File: config.mk
export PLATFORM = ihp-sg13g2
export DESIGN_NAME = mips_muldiv_unit
export DESIGN_NICKNAME = d
export VERILOG_FILES = /design/src/rtl/mips_muldiv_unit.sv
export SDC_FILE = /design/constraint.sdc
export NUM_CORES = 1
export LEC_CHECK = 0
export BUFFER_PORTS_ARGS = -buffer_cell sg13g2_buf_2
export CAP_MARGIN = 20
export CORE_AREA = 18 18 237 240
export CTS_CLUSTER_DIAMETER = 150
export DETAILED_ROUTE_END_ITERATION = 7
export DIE_AREA = 0 0 255 258
export GPL_ROUTABILITY_DRIVEN = 0
export PLACE_DENSITY = 0.77
export SLEW_MARGIN = 0
export SYNTH_ARGS = -nofsm -noshare
export SYNTH_HDL_FRONTEND = slang
export SYNTH_SLANG_ARGS = --single-unit
export TNS_END_PERCENT = 5
File: constraint.sdc
create_clock -name clk -period 2.2 [get_ports clk]
set_input_delay 0.33 -clock clk [delete_from_list [all_inputs] [get_ports clk]]
set_output_delay 0.33 -clock clk [all_outputs]
set_load 0.01 [all_outputs]
File: src/rtl/mips_muldiv_unit.sv
// Iterative shift-add multiplier / restoring divider producing HI/LO, one step per cycle.
// Optional signed MULT/DIV support is enabled with `define MIPS_MULDIV_SIGNED_EN.
module mips_muldiv_unit #(
  parameter int WIDTH = 32
) (
  input  logic             clk,
  input  logic             rst_n,
  input  logic             start,
  input  logic [3:0]       AluOP,
  input  logic [WIDTH-1:0] X,
  input  logic [WIDTH-1:0] Y,
  output logic             busy,
  output logic             done,
  output logic [WIDTH-1:0] HI,
  output logic [WIDTH-1:0] LO
);

  localparam int CW = (WIDTH > 1) ? $clog2(WIDTH) : 1;
  localparam logic [3:0] OP_MULTU = 4'd3;
  localparam logic [3:0] OP_DIVU  = 4'd4;
`ifdef MIPS_MULDIV_SIGNED_EN
  localparam logic [3:0] OP_MULT  = 4'd13;
  localparam logic [3:0] OP_DIV   = 4'd14;

  function automatic logic [WIDTH-1:0] neg_w(input logic [WIDTH-1:0] v);
    return (~v) + WIDTH'(1);
  endfunction

  function automatic logic [2*WIDTH-1:0] neg_2w(input logic [2*WIDTH-1:0] v);
    return (~v) + (2*WIDTH)'(1);
  endfunction
`endif

  typedef enum logic [1:0] {
    S_IDLE = 2'd0,
    S_CALC = 2'd1,
    S_DONE = 2'd2
  } state_t;

  state_t               r_state;
  state_t               w_state_nxt;
  logic [CW-1:0]        r_cnt;
  logic                 r_is_div;
  logic [WIDTH-1:0]     r_b;
  logic [2*WIDTH-1:0]   r_acc;
  logic                 r_busy;
  logic                 r_done;
  logic [WIDTH-1:0]     r_hi;
  logic [WIDTH-1:0]     r_lo;

  logic                 w_accept;
  logic                 w_is_div;
  logic [WIDTH-1:0]     w_a;
  logic [WIDTH-1:0]     w_b;
  logic                 w_last;
  logic [WIDTH:0]       w_sum;
  logic [WIDTH:0]       w_rem_sh;
  logic [WIDTH:0]       w_diff;
  logic                 w_qbit;
  logic [2*WIDTH-1:0]   w_acc_nxt;
  logic [WIDTH-1:0]     w_hi_res;
  logic [WIDTH-1:0]     w_lo_res;
`ifdef MIPS_MULDIV_SIGNED_EN
  logic                 w_neg_q;
  logic                 w_neg_r;
  logic                 r_neg_q;
  logic                 r_neg_r;
`endif

  // Opcode decode; signed ops are reduced to magnitudes for the unsigned core
  always_comb begin
    w_accept = 1'b0;
    w_is_div = 1'b0;
    w_a      = X;
    w_b      = Y;
`ifdef MIPS_MULDIV_SIGNED_EN
    w_neg_q  = 1'b0;
    w_neg_r  = 1'b0;
`endif
    case (AluOP)
      OP_MULTU: w_accept = 1'b1;
      OP_DIVU: begin
        w_accept = 1'b1;
        w_is_div = 1'b1;
      end
`ifdef MIPS_MULDIV_SIGNED_EN
      OP_MULT: begin
        w_accept = 1'b1;
        w_a      = X[WIDTH-1] ? neg_w(X) : X;
        w_b      = Y[WIDTH-1] ? neg_w(Y) : Y;
        w_neg_q  = X[WIDTH-1] ^ Y[WIDTH-1];
      end
      OP_DIV: begin
        w_accept = 1'b1;
        w_is_div = 1'b1;
        w_a      = X[WIDTH-1] ? neg_w(X) : X;
        w_b      = Y[WIDTH-1] ? neg_w(Y) : Y;
        // Divide by zero keeps the all-ones quotient unsigned-looking
        w_neg_q  = (X[WIDTH-1] ^ Y[WIDTH-1]) && (Y != {WIDTH{1'b0}});
        w_neg_r  = X[WIDTH-1];
      end
`endif
      default: w_accept = 1'b0;
    endcase
  end

  // One shift-add or restoring-divide step on the accumulator
  always_comb begin
    w_sum    = {1'b0, r_acc[2*WIDTH-1:WIDTH]} + {1'b0, (r_acc[0] ? r_b : {WIDTH{1'b0}})};
    w_rem_sh = {r_acc[2*WIDTH-1:WIDTH], r_acc[WIDTH-1]};
    w_diff   = w_rem_sh - {1'b0, r_b};
    w_qbit   = ~w_diff[WIDTH];
    if (r_is_div) begin
      w_acc_nxt = {(w_qbit ? w_diff[WIDTH-1:0] : w_rem_sh[WIDTH-1:0]), r_acc[WIDTH-2:0], w_qbit};
    end else begin
      w_acc_nxt = {w_sum, r_acc[WIDTH-1:1]};
    end
  end

  // Final result with optional sign fix-up, loaded into HI/LO on entry to DONE
  always_comb begin
    w_hi_res = w_acc_nxt[2*WIDTH-1:WIDTH];
    w_lo_res = w_acc_nxt[WIDTH-1:0];
`ifdef MIPS_MULDIV_SIGNED_EN
    if (r_is_div) begin
      if (r_neg_q) begin
        w_lo_res = neg_w(w_acc_nxt[WIDTH-1:0]);
      end else begin
        w_lo_res = w_acc_nxt[WIDTH-1:0];
      end
      if (r_neg_r) begin
        w_hi_res = neg_w(w_acc_nxt[2*WIDTH-1:WIDTH]);
      end else begin
        w_hi_res = w_acc_nxt[2*WIDTH-1:WIDTH];
      end
    end else if (r_neg_q) begin
      {w_hi_res, w_lo_res} = neg_2w(w_acc_nxt);
    end else begin
      {w_hi_res, w_lo_res} = w_acc_nxt;
    end
`endif
  end

  assign w_last = (r_cnt == CW'(WIDTH - 1));

  // Next-state logic
  always_comb begin
    w_state_nxt = r_state;
    case (r_state)
      S_IDLE: begin
        if (start && w_accept) begin
          w_state_nxt = S_CALC;
        end else begin
          w_state_nxt = S_IDLE;
        end
      end
      S_CALC: begin
        if (w_last) begin
          w_state_nxt = S_DONE;
        end else begin
          w_state_nxt = S_CALC;
        end
      end
      S_DONE:  w_state_nxt = S_IDLE;
      default: w_state_nxt = S_IDLE;
    endcase
  end

  // State register
  always_ff @(posedge clk or negedge rst_n) begin
    if (!rst_n) begin
      r_state <= S_IDLE;
    end else begin
      r_state <= w_state_nxt;
    end
  end

  // Operand capture, iteration datapath and registered outputs
  always_ff @(posedge clk or negedge rst_n) begin
    if (!rst_n) begin
      r_cnt    <= {CW{1'b0}};
      r_is_div <= 1'b0;
      r_b      <= {WIDTH{1'b0}};
      r_acc    <= {(2*WIDTH){1'b0}};
      r_busy   <= 1'b0;
      r_done   <= 1'b0;
      r_hi     <= {WIDTH{1'b0}};
      r_lo     <= {WIDTH{1'b0}};
`ifdef MIPS_MULDIV_SIGNED_EN
      r_neg_q  <= 1'b0;
      r_neg_r  <= 1'b0;
`endif
    end else begin
      r_busy <= (w_state_nxt != S_IDLE);
      r_done <= (w_state_nxt == S_DONE);
      if (r_state == S_IDLE && start && w_accept) begin
        r_cnt    <= {CW{1'b0}};
        r_is_div <= w_is_div;
        r_b      <= w_is_div ? w_b : w_a;
        r_acc    <= {{WIDTH{1'b0}}, (w_is_div ? w_a : w_b)};
`ifdef MIPS_MULDIV_SIGNED_EN
        r_neg_q  <= w_neg_q;
        r_neg_r  <= w_neg_r;
`endif
      end else if (r_state == S_CALC) begin
        r_acc <= w_acc_nxt;
        r_cnt <= r_cnt + CW'(1);
        if (w_last) begin
          r_hi <= w_hi_res;
          r_lo <= w_lo_res;
        end
      end
    end
  end

  assign busy = r_busy;
  assign done = r_done;
  assign HI   = r_hi;
  assign LO   = r_lo;

endmodule
==> flow_summary_export.csv, run 1 <==
group,metric,value,unit
status,status,"complete, but fails checks",
status,violations,"fanout limit, setup timing",
global_route,antenna_found_initial,0,
cells_and_area,fin_cells,2457,
hold_path,min_path_type,"input port to flip-flop",
setup_path,ff2ff_setup_slack,-0.32,ns
place,io_buffers,136,
timing,drv_slew,0,
timing,drv_fanout,1,
timing,worstMarginPinSlew,0.602,ns
power_and_ir_drop,combPwrFrac,57.9,%
routing,drtIter0Drc,1555,
cells_and_area,fin_util,65.6,%
routing,wl_per_cell,28.5,um
synth,synth_ff_type,"dfrbpq_1",
floorplanning,fp.dieW,255,um
setup_path,reg2reg_depth,17,
setup_path,crit_arrival,2.76,ns
routing,route.metal4.wl,6100,um
cells_and_area,nNetsFinal,2521,
synth,synth-seq-cells,169,
clock_tree,path_clk_slew,0.03,ns
synth,syn_area,0.0259,mm^2
timing,period_needed,2.52,ns
clock_tree,cts_tree,"built",
timing,hold_viol_final,0,
clock_tree,h-tree-depth,5,
global_route,grt_pass1_wl,108000,um
synth,seq_area_frac_synth,32.0,%
setup_path,r2r_end,"HI[24]",
place,post-place-ws,-0.534,ns
power_and_ir_drop,power_density,757,mW/mm^2
global_route,grt_max_degree,17,
floorplanning,core,0.0479,mm^2
cells_and_area,syn2layout_area_growth,21.3,%
setup_path,start_kind,"flip-flop",
synth,syn_area_per_cell,13.4,um^2
synth,synth.distinct_cells,39,
setup_path,r2r_start,"r_b[4]",
setup_path,cp-end-kind,"flip-flop",
floorplanning,dieArea,0.0658,mm^2
hold_path,hold-path-cell-count,2,
cells_and_area,final_common_cell,"buf_1",
clock_tree,clockRootBuffer,"buf_8",
place,dp_hpwl,55400,um
clock_tree,insertion_delay,0.39,ns
power_and_ir_drop,power_leakage,1.24,uW
power_and_ir_drop,p_clk_share,13.8,%
hold_path,min-delay-start,"AluOP[1]",
cells_and_area,regArea,0.00829,mm^2
power_and_ir_drop,vdd_ir_drop_max,25.4,mV
cells_and_area,fill_cells,2405,
routing,dr_wl_metal3,32100,um
setup_path,critical_path_class,"flip-flop to flip-flop",
timing,setup_violations,66,
floorplanning,nWellTaps,0,
place,dp.cells,2380,
hold_path,worstHoldEndpoint,"r_is_div",
floorplanning,rows,58,
timing,maxSlewHeadroom,76.0,%
timing,fin_crit_sh,114,%
clock_tree,clk_path_buf_depth,3,
routing,route.vias.total,16626,
cells_and_area,multiInputGateArea,0.0154,mm^2
routing,viasPerCell,6.77,
routing,ant_nets,0,
cells_and_area,antenna_cells,0,
routing,totalWireLength,70100,um
power_and_ir_drop,p_sw,9520,uW
clock_tree,hold_buffers,0,
routing,wl_metal2,31700,um
job,maxCapViolCount,0,
floorplanning,die_h,258,um
timing,finClkSkew,0.0243,ns
power_and_ir_drop,p_sw_share,40.0,%
timing,max_freq,397,MHz
clock_tree,cts_buffers,49,
synth,synth_fp_nets,2006,
routing,dr.pass1.iters,5,
clock_tree,clock_sinks,169,
timing,setup_ws,-0.319,ns
synth,postSynthCellCount,1935,
power_and_ir_drop,p_int,14300,uW
routing,drcViolationCount,0,
setup_path,cp_max_fo,8,
floorplanning,pin_count,137,
synth,yosysWarnings,1,
global_route,grt_overflow,0,
power_and_ir_drop,pwr-share-seq,28.2,%
setup_path,required,2.44,ns
timing,rsz0062_at_grt,"yes",
floorplanning,initial_core_util,54.1,%
global_route,grt_pass1_vias,15837,
cells_and_area,drive_gt1_share,12.9,%
cells_and_area,layout_common_cells,"buf_1 (459), buf_2 (198), nand2_1 (192), o21ai_1 (187), dfrbpq_1 (162)",
global_route,track_usage,13.9,%
[synthesized netlist by cell type (24+ instances only)]
library cell / n / area [um^2]
nand2_1: 192 / 1390
o21ai_1: 187 / 1700
dfrbpq_1: 169 / 8280
buf_1: 154 / 1120
nor2_1: 147 / 1070
a21oi_1: 130 / 1180
a22oi_1: 111 / 1200
mux2_1: 100 / 1810
nand3_1: 83 / 753
nor2b_1: 76 / 689
xnor2_1: 75 / 1090
inv_1: 55 / 299
nor3_1: 49 / 445
buf_2: 46 / 417
nand2b_1: 45 / 408
nand4_1: 42 / 457
a221oi_1: 35 / 508
nor4_1: 32 / 348
and2_1: 31 / 281
or4_1: 28 / 406
a21o_1: 27 / 343
xor2_1: 24 / 348
[critical path, stage by stage (launching register included)]
cell and delay, ns:
dfrbpq_2 0.20, nand2b_1 0.10, a221oi_1 0.20, nor3_2 0.10, a221oi_1 0.24, nand2_2 0.11
a221oi_1 0.20, or4_1 0.17, buf_1 0.09, a221oi_1 0.11, a21oi_2 0.10, buf_2 0.10
xnor2_1 0.19, buf_8 0.16, buf_8 0.09, buf_1 0.08, a22oi_1 0.06, nand3_1 0.07
[sequential cells by signal, summed over array words and instances, names as in the netlist]
register,count
r_acc,64
HI,32
LO,32
r_b,32
r_cnt,5
busy,1
done,1
r_is_div,1
r_state,1
[kinds of logic (layout without fill, tap and decap cells)]
family	Yosys count	in the layout	synth area share, %
DFF	169	169	32.0
xor gates and xnor gates	99	99	5.55
and+or+nand+nor	792	792	27.3
AOI/OAI and AO/OA	493	493	19.2
buffers and inverters	282	804	8.99
muxes	100	100	7.00
[per-layer routing]
metal   track usage (%)  share of wire, %
Metal3             22.2                46
Metal2             33.3                45
Metal5                0              0.28
Metal4             1.22               8.7
[final cells by class]
type	instances	share of cell area, %
multi-input cells	1484	49.0
flip-flops and latches	169	26.4
repair buffers	688	18.6
clock buffers	49	4.79
inverters	58	1.02
clock inverters	9	0.156
[power groups by stage]
| stage | Clock [uW] | Sequential (uW) | Combinational, uW |
|---|---|---|---|
| finish | 3300 | 6720 | 13800 |
| global route | 3430 | 6840 | 14800 |
| CTS | 3280 | 6720 | 13300 |
| detailed placement | 0 | 6730 | 12300 |
| global placement | 0 | 6690 | 11900 |
| floorplan | 0 | 6370 | 8570 |
[stage by stage]
step / area (um^2) / total power [uW] / TNS (ns) / hold WS, ns
after floorplan: 25900 / 14900 / -1.66 / 0.288
after global placement: 29300 / 18600 / -12.50 / 0.301
after detailed placement: 29300 / 19000 / -19.07 / 0.302
after CTS: 31400 / 23300 / -10.44 / 0.106
after global routing: 31400 / 25100 / -26.63 / 0.0620
final: 31400 / 23800 / -15.98 / 0.117
[how the worst max path moves through the flow]
stage               from        end  slack (ns)  cells after the start
3_5_place_dp   r_acc[54]  r_acc[42]       -0.53                     17
4_1_cts        r_acc[37]  r_acc[43]       -0.21                     18
6_report          r_b[4]     HI[24]       -0.32                     17
3_3_place_gp      r_b[4]     HI[11]       -0.31                     16
2_1_floorplan  r_acc[31]      HI[7]       -0.06                     17
5_1_grt           r_b[0]  r_acc[56]       -0.49                     18
[repair_timing]
action | 4_1_cts | 5_1_grt
setup buffers | 19 | 2
endpoints found under the setup margin | 66 | 66
pin swaps | 36 | 6
gates resized for setup | 55 | 6
Power figures use the tool's default switching activity.
==> run 2, diff against run 1 <==
--- a/config.mk
+++ b/config.mk
@@ -12,8 +12,8 @@
 export DETAILED_ROUTE_END_ITERATION = 7
 export DIE_AREA = 0 0 255 258
 export GPL_ROUTABILITY_DRIVEN = 0
-export PLACE_DENSITY = 0.77
-export SLEW_MARGIN = 0
+export PLACE_DENSITY = 0.89
+export SLEW_MARGIN = 15
 export SYNTH_ARGS = -nofsm -noshare
 export SYNTH_HDL_FRONTEND = slang
 export SYNTH_SLANG_ARGS = --single-unit
==> flow_summary_export.csv, run 2 (synthesis gave the netlist of run 1 again) <==
group,metric,value,unit
status,status,"complete, but fails checks",
status,violations,"fanout limit, setup timing",
cells_and_area,nNetsFinal,2534,
timing,hold_ws,0.148,ns
routing,dr.pass1.iters,5,
routing,viasPerCell,7.63,
routing,drtIter0Drc,2607,
timing,hold_viol_final,0,
hold_path,min-delay-start,"AluOP[1]",
cells_and_area,final_common_cell,"buf_1",
floorplanning,core,0.0479,mm^2
clock_tree,clock_sinks,169,
cells_and_area,syn2layout_area_growth,21.8,%
floorplanning,dieArea,0.0658,mm^2
place,io_buffers,136,
setup_path,cp-end-kind,"flip-flop",
power_and_ir_drop,power_density,772,mW/mm^2
global_route,grt_pass1_vias,16956,
job,maxCapViolCount,0,
cells_and_area,stdcell_area,0.0316,mm^2
timing,drv_slew,0,
timing,max_freq,369,MHz
power_and_ir_drop,vdd_ir_drop_max,30.3,mV
timing,setup_ws,-0.510,ns
cells_and_area,fin_util,65.9,%
clock_tree,clockRootBuffer,"buf_8",
floorplanning,fp.dieW,255,um
setup_path,ff2ff_setup_slack,-0.51,ns
timing,maxSlewHeadroom,77.1,%
floorplanning,nWellTaps,0,
timing,setup_tns,-26.74,ns
timing,rsz0062_at_grt,"yes",
hold_path,worstHoldEndpoint,"r_is_div",
routing,route.vias.total,18837,
global_route,grt_max_degree,17,
hold_path,min_path_type,"input port to flip-flop",
cells_and_area,antenna_cells,0,
clock_tree,insertion_delay,0.39,ns
floorplanning,die_h,258,um
setup_path,required,2.44,ns
routing,wl_per_cell,33.7,um
setup_path,cp_max_fo,5,
floorplanning,rows,58,
global_route,antenna_found_initial,0,
power_and_ir_drop,power_leakage,1.30,uW
clock_tree,cts_tree,"built",
routing,totalWireLength,83400,um
global_route,grt-busiest-layer,"Metal2",
floorplanning,initial_core_util,54.1,%
place,dp_hpwl,57300,um
setup_path,r2r_end,"HI[28]",
timing,setup_violations,66,
cells_and_area,layout_common_cells,"buf_1 (458), buf_2 (214), nand2_1 (191), o21ai_1 (187), dfrbpq_1 (152)",
clock_tree,h-tree-depth,5,
timing,period_needed,2.71,ns
clock_tree,clk_path_buf_depth,3,
setup_path,start_kind,"flip-flop",
clock_tree,path_clk_slew,0.03,ns
global_route,grt_pass1_wl,123000,um
timing,finClkSkew,0.0173,ns
setup_path,r2r_start,"r_b[0]",
power_and_ir_drop,total_power,24400,uW
cells_and_area,largest_reg_flops,64,
timing,fin_crit_sh,123,%
place,place_area,0.0293,mm^2
floorplanning,pin_count,137,
clock_tree,cts_buffers,49,
setup_path,reg2reg_depth,16,
global_route,metal3_usage,22.3,%
timing,drv_fanout,1,
global_route,grt_overflow,0,
cells_and_area,largest-register,"r_acc",
routing,drcViolationCount,0,
global_route,track_usage,16.1,%
routing,ant_nets,0,
setup_path,critical_path_class,"flip-flop to flip-flop",
cells_and_area,drive_gt1_share,14.1,%
hold_path,hold-path-cell-count,2,
timing,worstMarginPinSlew,0.574,ns
global_route,metal4_usage,4.64,%
global_route,use_metal2,40.0,%
setup_path,crit_arrival,2.95,ns
==> run 2: metal layers <==
layer | vias up | wire (um)
Metal2 | 8524 | 34200
Metal4 | 130 | 15400
Metal5 | - | 657
Metal3 | 2191 | 33100
Metal1 | 7992 | -
==> run 2: stage by stage <==
step,setup WS (ns),cells
after floorplan,-0.0634,1935
after global placement,-0.219,2368
after detailed placement,-0.343,2368
after CTS,-0.178,2463
after global routing,-0.524,2470
final,-0.510,2470
==> run 2: how the worst max path moves through the flow <==
| stage | end | from | cells after the start |
|---|---|---|---|
| finish | HI[28] | r_b[0] | 16 |
| global route | r_acc[36] | r_acc[33] | 17 |
| CTS | r_acc[36] | r_b[0] | 17 |
| detailed placement | r_acc[42] | r_acc[33] | 16 |
| global placement | r_acc[39] | r_b[0] | 15 |
| floorplan | HI[7] | r_acc[31] | 17 |
==> run 2: timing repair <==
item | CTS | global route
pin swaps | 55 | 26
setup endpoints to repair | 66 | 66
setup buffers | 38 | 12
hold buffers | 0 | 0
gates resized for setup | 53 | 19
==> run 2: worst max-delay path, stage by stage (launching register included) <==
cell and delay, ns:
dfrbpq_2 0.20, buf_1 0.09, nand2b_2 0.06, a221oi_1 0.18, or3_1 0.16, nand4_1 0.16
buf_2 0.14, a21oi_2 0.11, a21oi_2 0.11, or4_1 0.23, a221oi_1 0.27, a21oi_2 0.11
xnor2_1 0.21, buf_2 0.18, buf_2 0.13, a21o_1 0.13, nand3_1 0.11
==> run 2: power by group <==
group          switching [uW]  total [uW]  internal [uW]
logic                    8400       14200           5800
clock network            1130        3300           2170
registers                 857        6880           6020
==> run 2: final cells by class <==
cell class / count / area (um^2)
sequential: 169 / 8310
clock buffer: 49 / 1500
inverter: 58 / 323
clock inverter: 9 / 49.0
timing repair buffer: 701 / 5920
multi-input combinational: 1484 / 15400
fill: 2053 / 16300
==> run 3, diff against run 2 <==
--- a/config.mk
+++ b/config.mk
@@ -12,7 +12,7 @@
 export DETAILED_ROUTE_END_ITERATION = 7
 export DIE_AREA = 0 0 255 258
 export GPL_ROUTABILITY_DRIVEN = 0
-export PLACE_DENSITY = 0.89
+export PLACE_DENSITY = 0.86
 export SLEW_MARGIN = 15
 export SYNTH_ARGS = -nofsm -noshare
 export SYNTH_HDL_FRONTEND = slang
==> constraint.sdc (replaced) <==
create_clock -name clk -period 2.5 [get_ports clk]
set_input_delay 0.375 -clock clk [delete_from_list [all_inputs] [get_ports clk]]
set_output_delay 0.375 -clock clk [all_outputs]
set_load 0.01 [all_outputs]
==> flow_summary_export.csv, run 3 (synthesis gave the netlist of run 1 again) <==
group,metric,value,unit
routing,drcViolationCount,0,
setup_path,critical_path_class,"flip-flop to flip-flop",
timing,drv_slew,0,
global_route,grt_pass1_wl,104000,um
timing,rsz0062_at_grt,"yes",
cells_and_area,fin_util,62.4,%
place,dp_hpwl,52800,um
floorplanning,pin_count,137,
timing,setup_tns,-0.289,ns
clock_tree,clk_path_buf_depth,3,
floorplanning,rows,58,
floorplanning,initial_core_util,54.1,%
timing,fin_crit_sh,102,%
routing,drtIter0Drc,1627,
floorplanning,fp.dieW,255,um
floorplanning,nWellTaps,0,
power_and_ir_drop,power_leakage,1.34,uW
setup_path,start_kind,"flip-flop",
setup_path,cp_max_fo,8,
routing,ant_nets,0,
setup_path,required,2.77,ns
routing,totalWireLength,69400,um
global_route,grt_max_degree,17,
cells_and_area,largest-register,"r_acc",
power_and_ir_drop,vdd_ir_drop_max,16.9,mV
timing,period_needed,2.55,ns
setup_path,endpoint,"r_acc[54]",
place,io_buffers,136,
cells_and_area,nNetsFinal,2345,
cells_and_area,drive_gt1_share,12.3,%
setup_path,slowest_stage,"or4_1",
global_route,track_usage,13.4,%
timing,max_freq,392,MHz
setup_path,crit_arrival,2.82,ns
timing,setup_ws,-0.0490,ns
routing,route.vias.total,16460,
timing,setup_violations,16,
clock_tree,clockRootBuffer,"buf_8",
routing,dr.pass1.iters,5,
clock_tree,clock_sinks,169,
place,place_area,0.0278,mm^2
cells_and_area,syn2layout_area_growth,15.3,%
setup_path,cp-end-kind,"flip-flop",
setup_path,reg2reg_depth,16,
cells_and_area,antenna_cells,0,
status,violations,"fanout limit, setup timing",
routing,viasPerCell,7.22,
cells_and_area,layout_common_cells,"buf_1 (318), nand2_1 (192), o21ai_1 (187), buf_2 (172), dfrbpq_1 (156)",
hold_path,min_path_type,"input port to flip-flop",
timing,worstMarginPinSlew,0.521,ns
floorplanning,dieArea,0.0658,mm^2
cells_and_area,final_common_cell,"buf_1",
clock_tree,cts_tree,"built",
timing,finClkSkew,0.0235,ns
cells_and_area,fill_cells,2373,
global_route,grt_overflow,0,
clock_tree,h-tree-depth,5,
setup_path,crit_chain,"nand2b_2 > and4_1 > nor3_2 > nand4_1 > buf_1 > nand2_2 > a221oi_1 > or4_1 > a221oi_1 > a21oi_2 > xnor2_1 > buf_8 > buf_2 > buf_8 > or4_1 > nand3_1",
setup_path,ff2ff_setup_slack,-0.05,ns
clock_tree,path_clk_slew,0.03,ns
timing,maxSlewHeadroom,79.2,%
global_route,antenna_found_initial,0,
setup_path,r2r_start,"r_acc[37]",
floorplanning,die_h,258,um
job,maxCapViolCount,0,
clock_tree,cts_buffers,49,
floorplanning,core,0.0479,mm^2
cells_and_area,stdcell_area,0.0299,mm^2
setup_path,r2r_end,"r_acc[54]",
status,status,"complete, but fails checks",
setup_path,cp_slowest_stage_delay,0.25,ns
timing,hold_viol_final,0,
setup_path,startpoint,"r_acc[37]",
clock_tree,insertion_delay,0.39,ns
global_route,grt_pass1_vias,15070,
power_and_ir_drop,power_density,664,mW/mm^2
routing,wl_per_cell,30.4,um
timing,drv_fanout,1,
clock_tree,hold_buffers,0,
cells_and_area,largest_reg_flops,64,
## run 3: routing by layer
metal   routed length [um]  vias to the layer above  track usage (%)
Metal5                 255                        -           0.0890
Metal4                7610                       37             1.45
Metal3               30800                     1221             20.9
Metal2               30700                     7568             32.4
Metal1                   -                     7634                -
## run 3: power by group
group / internal (uW) / switching (uW)
logic: 4440 / 6390
clock network: 1910 / 992
registers: 5300 / 794
total: 11600 / 8180
## run 3: how the worst min path moves through the flow
stage,startpoint,end,slack [ns],cells past startpoint
2_1_floorplan,LO[0],LO[0],0.29,2
3_3_place_gp,LO[0],LO[0],0.29,2
3_5_place_dp,LO[31],LO[31],0.30,2
4_1_cts,AluOP[1],r_is_div,0.17,2
5_1_grt,AluOP[1],r_is_div,0.14,2
6_report,AluOP[1],r_is_div,0.19,2
## run 3: cell type report
cell class,instances,area (um^2),share of cell area [%]
Clock buffer,49,1500,5.03
Clock inverter,9,49.0,0.164
Sequential cell,169,8300,27.8
Timing Repair Buffer,512,4350,14.6
Multi-Input combinational cell,1484,15300,51.4
Inverter,58,328,1.10
## run 3: timing repair
item / CTS / global route
resized for setup: 4 / 42
pin swaps: 9 / 37
setup buffers: 14 / 27
endpoints found under the setup margin: 14 / 64
gates cloned: 0 / 0
## run 3: per-stage QoR
stage          total power [uW]  setup WS [ns]  hold WS [ns]  instances
3_3_place_gp              15400         0.0468         0.293       2186
4_1_cts                   18900        0.00632         0.166       2258
2_1_floorplan             13100          0.142         0.288       1935
5_1_grt                   20800         -0.168         0.143       2281
3_5_place_dp              15800       -0.00498         0.299       2186
6_report                  19800        -0.0490         0.187       2281
## run 3: worst max-delay path, delay by kind of cell (launching register included)
family / cells / cell delay [ns]
AOI/OAI and AO/OA: 3 / 0.42
buffers and inverters: 4 / 0.45
and+or+nand+nor: 8 / 1.21
xor gates and xnor gates: 1 / 0.17
DFF: 1 / 0.20
